### src/rtl/bin_to_7seg_scan_if.sv
// Value/control and display signal bundle for bin_to_7seg_scan.
// The master side supplies value and control; the slave side drives the display.
interface bin_to_7seg_scan_if #(
    parameter int WIDTH = 8
);
    logic [WIDTH-1:0] val;
    logic             load;
    logic             blank_lz;
    logic             busy;
    logic             ovf;
    logic [6:0]       seg;
    logic [7:0]       anodes;

    modport master (
        output val, load, blank_lz,
        input  busy, ovf, seg, anodes
    );

    modport slave (
        input  val, load, blank_lz,
        output busy, ovf, seg, anodes
    );
endinterface

### src/rtl/bin_to_7seg_scan.sv
// Binary to BCD conversion (sequential double-dabble) feeding a multiplexed
// 8-anode 7-segment scanner with leading-zero blanking and overflow dashes.
module bin_to_7seg_scan #(
    parameter int WIDTH       = 8,
    parameter int DIGITS      = 4,
    parameter int REFRESH_DIV = 100000
) (
    input  logic                clk,
    input  logic                reset,
    bin_to_7seg_scan_if.slave   bus
);
    // Decimal digits needed for the largest WIDTH-bit value.
    function automatic int f_dec_digits(input int w);
        longint unsigned v;
        int              n;
        v = (64'd1 << w) - 64'd1;
        n = 0;
        for (int i = 0; i < 20; i++) begin
            if (v != 0) begin
                v = v / 10;
                n++;
            end
        end
        return n;
    endfunction

    function automatic logic [6:0] f_decode(input logic [3:0] d);
        case (d)
            4'd0:    return 7'b1000000;
            4'd1:    return 7'b1111001;
            4'd2:    return 7'b0100100;
            4'd3:    return 7'b0110000;
            4'd4:    return 7'b0011001;
            4'd5:    return 7'b0010010;
            4'd6:    return 7'b0000010;
            4'd7:    return 7'b1111000;
            4'd8:    return 7'b0000000;
            4'd9:    return 7'b0010000;
            default: return 7'h7F;
        endcase
    endfunction

    localparam int NIB_MIN = f_dec_digits(WIDTH);
    localparam int NIB     = (NIB_MIN > DIGITS) ? NIB_MIN : DIGITS;
    localparam int CNT_W   = $clog2(WIDTH + 1);
    localparam int REF_W   = $clog2(REFRESH_DIV);

    typedef enum logic [1:0] {S_IDLE, S_SHIFT, S_DONE} state_t;

    state_t              r_state, w_state_next;
    logic [WIDTH-1:0]    r_bin, w_bin_next;
    logic [4*NIB-1:0]    r_bcd, w_bcd_next, w_bcd_adj;
    logic [CNT_W-1:0]    r_cnt, w_cnt_next;
    logic                w_latch;
    logic                w_upper_nz;
    logic [4*DIGITS-1:0] r_disp;
    logic                r_ovf;

    logic [REF_W-1:0]    r_ref;
    logic [2:0]          r_scan;
    logic [3:0]          w_nibs [8];
    logic [7:0]          w_hi_zero;
    logic [6:0]          r_seg;
    logic [7:0]          r_anodes;

    genvar gi;
    generate
        for (gi = 0; gi < NIB; gi++) begin : g_adj
            assign w_bcd_adj[4*gi +: 4] = (r_bcd[4*gi +: 4] >= 4'd5) ?
                                          r_bcd[4*gi +: 4] + 4'd3 : r_bcd[4*gi +: 4];
        end

        if (NIB > DIGITS) begin : g_ovf
            assign w_upper_nz = |r_bcd[4*NIB-1:4*DIGITS];
        end else begin : g_no_ovf
            assign w_upper_nz = 1'b0;
        end

        // Per slot: the digit value and whether it and everything above it is zero.
        for (gi = 0; gi < 8; gi++) begin : g_slot
            if (gi < DIGITS) begin : g_on
                assign w_nibs[gi]    = r_disp[4*gi +: 4];
                assign w_hi_zero[gi] = (r_disp[4*DIGITS-1:4*gi] == '0);
            end else begin : g_off
                assign w_nibs[gi]    = 4'd0;
                assign w_hi_zero[gi] = 1'b1;
            end
        end
    endgenerate

    always_comb begin
        w_state_next = r_state;
        w_bin_next   = r_bin;
        w_bcd_next   = r_bcd;
        w_cnt_next   = r_cnt;
        w_latch      = 1'b0;
        case (r_state)
            S_IDLE: begin
                if (bus.load) begin
                    w_bin_next   = bus.val;
                    w_bcd_next   = '0;
                    w_cnt_next   = CNT_W'(WIDTH);
                    w_state_next = S_SHIFT;
                end
            end
            S_SHIFT: begin
                {w_bcd_next, w_bin_next} = {w_bcd_adj, r_bin} << 1;
                w_cnt_next = r_cnt - 1'b1;
                if (r_cnt == CNT_W'(1)) begin
                    w_state_next = S_DONE;
                end
            end
            S_DONE: begin
                w_latch      = 1'b1;
                w_state_next = S_IDLE;
            end
            default: w_state_next = S_IDLE;
        endcase
    end

    always_ff @(posedge clk) begin
        if (reset) begin
            r_state <= S_IDLE;
            r_bin   <= '0;
            r_bcd   <= '0;
            r_cnt   <= '0;
            r_disp  <= '0;
            r_ovf   <= 1'b0;
        end else begin
            r_state <= w_state_next;
            r_bin   <= w_bin_next;
            r_bcd   <= w_bcd_next;
            r_cnt   <= w_cnt_next;
            if (w_latch) begin
                r_disp <= r_bcd[4*DIGITS-1:0];
                r_ovf  <= w_upper_nz;
            end
        end
    end

    // Scan timing is free-running and independent of any conversion.
    always_ff @(posedge clk) begin
        if (reset) begin
            r_ref  <= '0;
            r_scan <= '0;
        end else if (r_ref == REF_W'(REFRESH_DIV - 1)) begin
            r_ref  <= '0;
            r_scan <= (r_scan == 3'(DIGITS - 1)) ? 3'd0 : r_scan + 3'd1;
        end else begin
            r_ref <= r_ref + 1'b1;
        end
    end

    always_ff @(posedge clk) begin
        if (reset) begin
            r_seg    <= 7'h7F;
            r_anodes <= 8'hFF;
        end else if (r_ovf) begin
            r_seg    <= 7'b0111111;
            r_anodes <= ~(8'd1 << r_scan);
        end else if (bus.blank_lz && (r_scan != 3'd0) && w_hi_zero[r_scan]) begin
            r_seg    <= 7'h7F;
            r_anodes <= 8'hFF;
        end else begin
            r_seg    <= f_decode(w_nibs[r_scan]);
            r_anodes <= ~(8'd1 << r_scan);
        end
    end

    assign bus.busy   = (r_state != S_IDLE);
    assign bus.ovf    = r_ovf;
    assign bus.seg    = r_seg;
    assign bus.anodes = r_anodes;
endmodule

### src/flat_wrapper.sv
// flat-port wrapper written by rule: the top's interface ports become plain ports
module bin_to_7seg_scan_flat 
#(
    parameter int WIDTH       = 8,
    parameter int DIGITS      = 4,
    parameter int REFRESH_DIV = 100000
)
  (clk, reset, bus_val, bus_load, bus_blank_lz, bus_busy, bus_ovf, bus_seg, bus_anodes);
  bin_to_7seg_scan_if #(.WIDTH(WIDTH)) bus_i ();
  input  logic clk;
  input  logic reset;
  input wire logic [$bits(bus_i.val)-1:0] bus_val;
  input wire logic [$bits(bus_i.load)-1:0] bus_load;
  input wire logic [$bits(bus_i.blank_lz)-1:0] bus_blank_lz;
  output wire logic [$bits(bus_i.busy)-1:0] bus_busy;
  output wire logic [$bits(bus_i.ovf)-1:0] bus_ovf;
  output wire logic [$bits(bus_i.seg)-1:0] bus_seg;
  output wire logic [$bits(bus_i.anodes)-1:0] bus_anodes;
  assign bus_i.val = bus_val;
  assign bus_i.load = bus_load;
  assign bus_i.blank_lz = bus_blank_lz;
  assign bus_busy = bus_i.busy;
  assign bus_ovf = bus_i.ovf;
  assign bus_seg = bus_i.seg;
  assign bus_anodes = bus_i.anodes;
  bin_to_7seg_scan #(.WIDTH(WIDTH), .DIGITS(DIGITS), .REFRESH_DIV(REFRESH_DIV)) u_core (.clk(clk), .reset(reset), .bus(bus_i));
endmodule
### config.mk
export PLATFORM = ihp-sg13g2
export DESIGN_NAME = bin_to_7seg_scan_flat
export DESIGN_NICKNAME = d
export VERILOG_FILES = /design/src/rtl/bin_to_7seg_scan_if.sv /design/src/rtl/bin_to_7seg_scan.sv /design/src/flat_wrapper.sv
export SDC_FILE = /design/constraint.sdc
export NUM_CORES = 1
export LEC_CHECK = 0
export ABC_AREA = 1
export BUFFER_PORTS_ARGS = -buffer_cell sg13g2_buf_2
export CAP_MARGIN = 20
export CORE_MARGIN = 20
export CORE_UTILIZATION = 35
export CTS_BUF_LIST = sg13g2_buf_16
export DETAILED_ROUTE_END_ITERATION = 10
export GPL_ROUTABILITY_DRIVEN = 0
export PLACE_DENSITY = 0.49
export SYNTH_ARGS = -nofsm -noshare
export SYNTH_HDL_FRONTEND = slang
export SYNTH_SLANG_ARGS = --single-unit
export TNS_END_PERCENT = 100
### constraint.sdc
create_clock -name clk -period 1.7 [get_ports clk]
set_input_delay 0.255 -clock clk [delete_from_list [all_inputs] [get_ports clk]]
set_output_delay 0.255 -clock clk [all_outputs]
set_load 0.03 [all_outputs]
==> results_dict.tcl, run 1 <==
set metrics [dict create \
    status "finished, violations left" \
    violations "fanout limit" \
    drc 0 \
    ctsHoldBuffers 0 \
    power_frac_comb_pct 4.9 \
    final_nets 591 \
    worstSetupStartpoint "u_core.r_ref[0]$_SDFF_PP0_" \
    grt_pass1_vias 3217 \
    diodes 0 \
    worst_path_most_repeated_cell "nor3_2" \
    hp-class "input port to register" \
    use_metal4_pct 0 \
    fin_ws_ps 183 \
    power.switching_mw 0.835 \
    cp.depth 9 \
    tightest_slew_ps 390 \
    slew_violations 0 \
    slew_headroom_pct 84.4 \
    crit_type "register to register" \
    routed_wl_um 11200 \
    final_cell_mix "dfrbpq_1 (81), tiehi (81), inv_1 (70), a21oi_1 (62), nand2_1 (60)" \
    worstPathCellList "nand2_2 > nor3_2 > nand4_1 > nor3_2 > nand4_1 > nor3_2 > nand2_2 > nand2b_2 > nor2b_2" \
    synth_compound_area_share_pct 16.3 \
    postSynthCellCount 451 \
    htree_levels 4 \
    critical_path.top_delay_family "simple AND/OR/NAND/NOR gates" \
    period_minus_slack_ps 1520 \
    via_per_inst 5.21 \
    r2r_end "u_core.r_ref[16]$_SDFF_PP0_" \
    place_ws_ps 191 \
    crit_path_start_kind "register" \
    grt_use_total_pct 4.78 \
    rr_worst_depth 9 \
    globalRouteOverflowTotal 0 \
    sw_frac_of_total_pct 16.6 \
    globalRoutemetal2Util_pct 11.4 \
    synth.mux.area_fraction_pct 0 \
    pwr-share-clk_pct 42.0 \
    syn2layout_area_growth_pct 24.4 \
    cts_buffers 17 \
    cap_viol_max_count 0 \
    synth_seq_cells 81 \
    required_ps 1790 \
    drive_gt1_share_pct 9.63 \
    path_clk_slew_ps 20 \
    hold_ws_ps 227 \
    synthSimpleGateAreaFrac_pct 20.6 \
    pwr-share-seq_pct 53.1 \
    dpl_cell_area_um2 7850 \
    synth_comb_area_leader "simple AND/OR/NAND/NOR gates" \
    synth_cell_types 25 \
    power_mw 5.03 \
    finalHoldViolCount 0 \
    ys.warnings.count 1 \
    post-cts-setup-buffers 0 \
    dieArea_um2 32900 \
    vias 3084 \
    fin_tns_setup_ps 0 \
    drt_first_iter_violations 96 \
    leakagePower_nw 697 \
    ys_seq_area_share_pct 56.7 \
    r2r_slack_ps 180 \
    clkSinkCount 81 \
    die_h_um 181 \
    n_tap_cell 0 \
    synthXorXnorAreaFrac_pct 0.207 \
    initial_core_util_pct 36.4 \
    grt_pass1_wl_um 18300 \
    cts_resized 0 \
    dr.pass1.iters 4 \
    slowest_delay_ps 210 \
    worstSetupEndpointType "register" \
    rsz0062_at_grt "no" \
    internal_power_mw 4.19 \
    worst_path_max_delay_cell "nand4_1" \
    crit_arrival_ps 1610 \
    antenna_found_initial 0 \
    drv_fanout 1 \
    final_area_um2 8710 \
    rows 36 \
    reg2reg_from "u_core.r_ref[0]$_SDFF_PP0_" \
    ioPinCount 29 \
    endpoint "u_core.r_ref[16]$_SDFF_PP0_" \
    setup_viol 0 \
    clock-root-buffer "buf_16" \
    syn_avg_cell_area_um2 15.5 \
    core_um2 19200 \
    grt_start_max_net_pins 17 \
    fill_cells 1170 \
    path_buf_inv 0 \
    tritoncts "done" \
    routedWlPerCell_um 18.9 \
    irDropWorstVdd_mv 12.5 \
    die_x_um 181 \
    fin_crit_sh_pct 89.3 \
    cts_buffer_depth 2 \
    fin_skew_ps 3.33 \
    clock_latency_ps 210 \
    crit_fanout 5 \
    top_usage_layer "Metal2" \
    metal3_usage_pct 8.10 \
    pwr_density_cell_nw_per_um2 578 \
    achievable-frequency_mhz 659 \
    dpl.hpwl_um 8430 \
    ant_nets 0 \
    syn_area_um2 7000 \
    numPortBuffers 27 \
]
logic make-up (layout without fill, tap and decap cells):
| logic type | after synthesis | in the layout |
|---|---|---|
| compound gates | 120 | 120 |
| flops | 81 | 81 |
| other cells | 2 | 82 |
| xor+xnor | 1 | 1 |
| buf+inv | 72 | 133 |
| simple gates | 175 | 175 |
cell type report:
type | instances | area, um^2 | share of cell area [%]
inverters | 55 | 299 | 3.44
clock inverters | 15 | 81.6 | 0.938
multi-input cells | 296 | 2590 | 29.8
tie cells | 82 | 595 | 6.83
clock buffers | 17 | 771 | 8.86
flip-flops and latches | 81 | 3970 | 45.6
repair buffers | 46 | 399 | 4.58
worst reg2reg max path: cells and delay by family (launching register included):
| kind | cells | stage delay [ps] |
|---|---|---|
| simple gates | 9 | 1200 |
| flops | 1 | 200 |
flip-flops by register name, indices dropped and copies added (netlist names):
signal	cells
u_core.bus.seg	7
u_core.r_bin	8
u_core.r_cnt	4
u_core.r_ref	17
u_core.r_bcd	16
u_core.r_disp	16
u_core.r_scan	3
u_core.bus.anodes	8
u_core.r_state	2
metrics by stage:
stage | std cells | utilization, %
2_1_floorplan | 531 | -
3_3_place_gp | 560 | 40.9
3_5_place_dp | 560 | 40.9
4_1_cts | 592 | 45.3
5_1_grt | 592 | 45.3
6_report | 592 | 45.3
how the worst min path moves through the flow:
stage	slack, ps	start	depth (start not counted)	endpoint
after global placement	270	u_core.r_ref[0]$_SDFF_PP0_	1	u_core.r_ref[0]$_SDFF_PP0_
after CTS	220	reset	2	u_core.r_scan[2]$_SDFFE_PP0P_
after global routing	220	reset	2	u_core.r_bcd[14]$_SDFFE_PP0P_
after floorplan	260	u_core.r_ref[0]$_SDFF_PP0_	1	u_core.r_ref[0]$_SDFF_PP0_
after detailed placement	270	u_core.r_ref[0]$_SDFF_PP0_	1	u_core.r_ref[0]$_SDFF_PP0_
final	230	reset	2	u_core.r_bcd[15]$_SDFFE_PP0P_
metal layers:
metal	up-vias	wire [um]	share of wire [%]
Metal5	-	0	0
Metal4	0	62	0.55
Metal3	20	5160	46
Metal2	1325	5960	53
Metal1	1739	-	-
power groups by stage:
stage	Clock, mW	Combinational, mW	Sequential [mW]
after floorplan	0	0.163	2.70
after global placement	0	0.245	2.69
after detailed placement	0	0.246	2.69
after CTS	2.15	0.247	2.67
after global routing	2.23	0.281	2.68
final	2.11	0.246	2.67
Yosys cell counts:
| master | number | area [um^2] |
|---|---|---|
| nor4_1 | 3 | 32.7 |
| nor3_2 | 3 | 49.0 |
| nor3_1 | 17 | 154 |
| nor2_1 | 48 | 348 |
| nand2b_2 | 1 | 14.5 |
| nand2_1 | 60 | 435 |
| buf_1 | 17 | 123 |
| tielo | 1 | 7.26 |
| nand3b_1 | 1 | 12.7 |
| o21ai_1 | 42 | 381 |
| dfrbpq_1 | 81 | 3970 |
| a21oi_1 | 62 | 562 |
| nor2b_2 | 1 | 12.7 |
| nor2b_1 | 12 | 109 |
| a21o_1 | 7 | 88.9 |
| xnor2_1 | 1 | 14.5 |
| nand3_1 | 14 | 127 |
| nand4_1 | 3 | 32.7 |
| a22oi_1 | 7 | 75.9 |
| or2_1 | 1 | 9.07 |
| tiehi | 1 | 7.26 |
| nand2_2 | 2 | 21.8 |
| a221oi_1 | 2 | 29.0 |
| nand2b_1 | 9 | 81.6 |
| inv_1 | 55 | 299 |
(Power assumes the default switching activity.)
==> run 2: changes to the inputs <==
--- a/config.mk
+++ b/config.mk
@@ -5,7 +5,6 @@
 export SDC_FILE = /design/constraint.sdc
 export NUM_CORES = 1
 export LEC_CHECK = 0
-export ABC_AREA = 1
 export BUFFER_PORTS_ARGS = -buffer_cell sg13g2_buf_2
 export CAP_MARGIN = 20
 export CORE_MARGIN = 20
==> results_dict.tcl, run 2 <==
set metrics [dict create \
    leakagePower_nw 736 \
    slew_violations 0 \
    worstSetupEndpointType "register" \
    die_x_um 183 \
    cts_buffers 17 \
    cts_resized 0 \
    ioPinCount 29 \
    final_area_um2 8840 \
    grt_pass1_vias 3200 \
    yosysTopAreaCell "dfrbpq_1" \
    power_mw 4.89 \
    synth_cell_types 36 \
    routedWlPerCell_um 19.9 \
    vias 3008 \
    tightest_slew_ps 349 \
    drc 0 \
    grt_pass1_wl_um 18500 \
    hold-path-endpoint "u_core.bus.anodes[4]$_SDFF_PP1_" \
    crit_fanout 8 \
    syn_avg_cell_area_um2 17.3 \
    pwr_density_cell_nw_per_um2 553 \
    drt_first_iter_violations 154 \
    diodes 0 \
    slew_headroom_pct 86.1 \
    reg2reg_from "u_core.r_ref[0]$_SDFF_PP0_" \
    crit_path_start_kind "register" \
    setup_viol 0 \
    violations "fanout limit" \
    post-cts-setup-buffers 0 \
    fill_cells 1203 \
    grt_start_max_net_pins 17 \
    slowest_delay_ps 260 \
    post-route-util_pct 44.3 \
    period_minus_slack_ps 1450 \
    hp-start "bus_blank_lz" \
    hold_path_depth 3 \
    synth_seq_cells 81 \
    dpl_cell_area_um2 7990 \
    syn_area_um2 7170 \
    ant_nets 0 \
    path_clk_slew_ps 20 \
    crit_type "register to register" \
    crit_arrival_ps 1550 \
    final_nets 558 \
    core_um2 19900 \
    synthFlopType "dfrbpq_1" \
    clock_latency_ps 210 \
    htree_levels 4 \
    die_h_um 183 \
    rows 37 \
    cap_viol_max_count 0 \
    required_ps 1800 \
    top_regs "u_core.r_ref: 17 flops, u_core.r_bcd: 16 flops, u_core.r_disp: 16 flops" \
    fin_crit_sh_pct 85.5 \
    ctsHoldBuffers 0 \
    dr.pass1.iters 4 \
    tritoncts "done" \
    synth_top_area_share_pct 55.3 \
    hp-class "input port to register" \
    synth_area_leaders "dfrbpq_1 (55%), nand2_1 (6.5%), nor2_1 (5.3%)" \
    finalHoldViolCount 0 \
    dp.cells 527 \
    syn2layout_area_growth_pct 23.2 \
    grt_use_total_pct 4.75 \
    drv_fanout 1 \
    regMostFlops "u_core.r_ref" \
    fin_skew_ps 8.28 \
    clkSinkCount 81 \
    rsz0062_at_grt "no" \
    fin_cells 559 \
    initial_core_util_pct 36.0 \
    final_cell_mix "dfrbpq_1 (81), tiehi (81), nand2_1 (64), nor2_1 (52), a21oi_1 (34)" \
    antenna_found_initial 0 \
    numPortBuffers 27 \
    r2r_slack_ps 250 \
    ys_seq_area_share_pct 55.3 \
    ys.warnings.count 1 \
    via_per_inst 5.38 \
    irDropWorstVdd_mv 5.49 \
    drive_gt1_share_pct 11.3 \
    worstPathCellList "and4_2 > nand2_2 > nor4_2 > or2_1 > buf_2 > nor2_1" \
    postSynthCellCount 414 \
    fin_tns_setup_ps 0 \
    synthTopCellsByCount "dfrbpq_1 (81), nand2_1 (64), nor2_1 (52)" \
    status "finished, violations left" \
    yosysMostFrequentCell "dfrbpq_1" \
    cts_buffer_depth 2 \
    dieArea_um2 33600 \
    largest_reg_flops 17 \
    worst_path_max_delay_cell "nor4_2" \
    dpl.hpwl_um 8360 \
    achievable-frequency_mhz 688 \
    rr_worst_depth 6 \
    n_tap_cell 0 \
    globalRouteOverflowTotal 0 \
    r2r_end "u_core.r_ref[13]$_SDFF_PP0_" \
    clock-root-buffer "buf_16" \
    routed_wl_um 11100 \
]
[run 2: cell type report]
class	count	area, um^2	area share [%]
sequential	81	3970	44.9
multi-input combinational	304	2950	33.4
clock buffer	17	771	8.72
tie	82	595	6.73
timing repair buffer	50	421	4.76
clock inverter	15	81.6	0.924
inverter	10	54.4	0.616
[run 2: critical path, delay by kind of cell, from the launching register on]
family,cells,cell delay [ps]
flops,1,220
buf+inv,1,200
simple gates,5,900
[run 2: worst max path at each step]
stage                          startpoint                     endpoint  cells past startpoint
6_report       u_core.r_ref[0]$_SDFF_PP0_  u_core.r_ref[13]$_SDFF_PP0_                      6
5_1_grt        u_core.r_ref[0]$_SDFF_PP0_  u_core.r_ref[16]$_SDFF_PP0_                      6
3_5_place_dp   u_core.r_ref[0]$_SDFF_PP0_  u_core.r_ref[13]$_SDFF_PP0_                      6
2_1_floorplan  u_core.r_ref[0]$_SDFF_PP0_   u_core.r_ref[7]$_SDFF_PP0_                      7
3_3_place_gp   u_core.r_ref[0]$_SDFF_PP0_  u_core.r_ref[15]$_SDFF_PP0_                      6
4_1_cts        u_core.r_ref[0]$_SDFF_PP0_  u_core.r_ref[13]$_SDFF_PP0_                      6
[run 2: cells by family (layout without fill, tap and decap cells)]
family,Yosys count,count (layout),synth area share (%)
AND/OR/NAND/NOR,196,196,22.9
other,2,82,0.202
flip-flops,81,81,55.3
multiplexers,11,11,3.89
buffers and inverters,27,92,3.39
AO/OA/AOI/OAI,77,77,10.3
XOR/XNOR,20,20,4.05
[run 2: metal layers]
layer   global-route usage (%)  up-vias  routed length (um)
Metal1                       -     1679                   -
Metal4                       0        0                  91
Metal5                       0        -                   0
Metal2                    11.7     1302                6030
Metal3                    7.76       27                5010
[run 2: through the flow]
stage                     setup slack (ps)  hold WS [ps]
after global placement                 273           274
after detailed placement               230           270
after global routing                   132           252
after floorplan                        545           268
final                                  247           270
after CTS                              236           254
[run 2: report_power, final]
part,internal (mW),switching [mW],total (mW)
sequential,2.60,0.0194,2.62
combinational,0.0573,0.105,0.162
clock,1.47,0.638,2.11
total,4.12,0.762,4.89
==> run 3: changes to the inputs <==
--- a/config.mk
+++ b/config.mk
@@ -8,11 +8,11 @@
 export BUFFER_PORTS_ARGS = -buffer_cell sg13g2_buf_2
 export CAP_MARGIN = 20
 export CORE_MARGIN = 20
-export CORE_UTILIZATION = 35
+export CORE_UTILIZATION = 50
 export CTS_BUF_LIST = sg13g2_buf_16
 export DETAILED_ROUTE_END_ITERATION = 10
 export GPL_ROUTABILITY_DRIVEN = 0
-export PLACE_DENSITY = 0.49
+export PLACE_DENSITY = 0.77
 export SYNTH_ARGS = -nofsm -noshare
 export SYNTH_HDL_FRONTEND = slang
 export SYNTH_SLANG_ARGS = --single-unit
==> results_dict.tcl, run 3 (synthesis gave the netlist of run 2 again) <==
set metrics [dict create \
    fin_skew_ps 4.49 \
    achievable-frequency_mhz 683 \
    top_regs "u_core.r_ref: 17 flops, u_core.r_bcd: 16 flops, u_core.r_disp: 16 flops" \
    vias 3096 \
    rr_worst_depth 6 \
    fin_crit_sh_pct 86.1 \
    initial_core_util_pct 52.9 \
    finalHoldViolCount 0 \
    hold_path_depth 3 \
    drc 0 \
    cts_resized 0 \
    grt_pass1_vias 3194 \
    leakagePower_nw 344 \
    crit_fanout 8 \
    fin_tns_setup_ps 0 \
    drive_gt1_share_pct 10.5 \
    path_clk_slew_ps 20 \
    worstPathCellList "and4_2 > nand2_2 > nor4_2 > or2_1 > buf_2 > nor2_1" \
    final_nets 560 \
    r2r_end "u_core.r_ref[16]$_SDFF_PP0_" \
    drt_first_iter_violations 148 \
    crit_path_start_kind "register" \
    worstSetupEndpointType "register" \
    final_cell_mix "dfrbpq_1 (81), tiehi (81), nand2_1 (64), nor2_1 (52), a21oi_1 (34)" \
    crit_arrival_ps 1550 \
    slew_violations 0 \
    ioPinCount 29 \
    ant_nets 0 \
    fin_cells 561 \
    htree_levels 4 \
    grt_pass1_wl_um 18600 \
    drv_fanout 1 \
    grt_use_total_pct 6.09 \
    violations "fanout limit" \
    rsz0062_at_grt "no" \
    crit_type "register to register" \
    die_x_um 160 \
    status "finished, violations left" \
    fin_ws_ps 237 \
    period_minus_slack_ps 1460 \
    syn2layout_area_growth_pct 23.3 \
    grt_start_max_net_pins 17 \
    dpl.hpwl_um 8190 \
    dieArea_um2 25500 \
    via_per_inst 5.52 \
    largest_reg_flops 17 \
    pwr_density_cell_nw_per_um2 551 \
    worst_path_max_delay_cell "or2_1" \
    cts_buffers 17 \
    required_ps 1790 \
    dp.cells 529 \
    irDropWorstVdd_mv 8.56 \
    hp-class "input port to register" \
    clock_latency_ps 210 \
    slowest_delay_ps 270 \
    dr.pass1.iters 4 \
    clkSinkCount 81 \
    place_ws_ps 237 \
    setup_viol 0 \
    tightest_slew_ps 318 \
    tritoncts "done" \
    rows 30 \
    clock-root-buffer "buf_16" \
    antenna_found_initial 0 \
    cts_buffer_depth 2 \
    globalRouteOverflowTotal 0 \
    post-cts-setup-buffers 0 \
    hp-start "bus_blank_lz" \
    cap_viol_max_count 0 \
    routed_wl_um 11000 \
    numPortBuffers 27 \
    diodes 0 \
    die_h_um 160 \
    worstSetupStartpoint "u_core.r_ref[0]$_SDFF_PP0_" \
    n_tap_cell 0 \
    ctsHoldBuffers 0 \
    reg2reg_from "u_core.r_ref[0]$_SDFF_PP0_" \
    slew_headroom_pct 87.3 \
    routedWlPerCell_um 19.6 \
    regMostFlops "u_core.r_ref" \
    r2r_slack_ps 240 \
    hold-path-endpoint "u_core.bus.anodes[4]$_SDFF_PP1_" \
    core_um2 13600 \
]
[run 3: stage by stage]
stage / area (um^2) / util, % / power (mW) / hold WS, ps
3_3_place_gp: 7990 / 59.0 / 2.79 / 272
2_1_floorplan: 7750 / - / 2.75 / 268
4_1_cts: 8850 / 65.3 / 4.91 / 259
3_5_place_dp: 7990 / 59.0 / 2.80 / 266
5_1_grt: 8850 / 65.3 / 5.00 / 262
6_report: 8850 / 65.3 / 4.87 / 274
[run 3: final cells by class]
type | count | area (um^2)
Timing Repair Buffer | 52 | 428
Tie cell | 82 | 595
Multi-Input combinational cell | 304 | 2950
Clock inverter | 15 | 81.6
Fill cell | 677 | 4710
Sequential cell | 81 | 3970
Inverter | 10 | 54.4
Clock buffer | 17 | 771
[run 3: where the power goes]
part | internal [mW] | switching, mW
Sequential | 2.60 | 0.0201
Combinational | 0.0569 | 0.107
Clock | 1.47 | 0.622
Total | 4.12 | 0.750
[run 3: layer usage]
layer / share of wire [%] / up-vias / GRT usage [%] / routed length, um
Metal2: 55 / 1361 / 15.9 / 6100
Metal3: 42 / 51 / 9.16 / 4630
Metal5: 0 / - / 0 / 0
Metal4: 2.4 / 0 / 0.0882 / 268
Metal1: - / 1684 / - / -
[run 3: worst max-delay path by stage]
stage                                  endpoint  slack [ps]  depth (start not counted)
floorplan            u_core.r_ref[7]$_SDFF_PP0_         550                          7
global placement    u_core.r_ref[15]$_SDFF_PP0_         310                          6
detailed placement  u_core.r_ref[16]$_SDFF_PP0_         240                          6
CTS                 u_core.r_ref[16]$_SDFF_PP0_         240                          6
global route        u_core.r_ref[16]$_SDFF_PP0_         130                          6
finish              u_core.r_ref[16]$_SDFF_PP0_         240                          6
[run 3: critical path: cells and delay by family, from the launching register on]
family	cells	cell delay [ps]
flip-flops	1	230
buffers and inverters	1	200
AND/OR/NAND/NOR	5	920
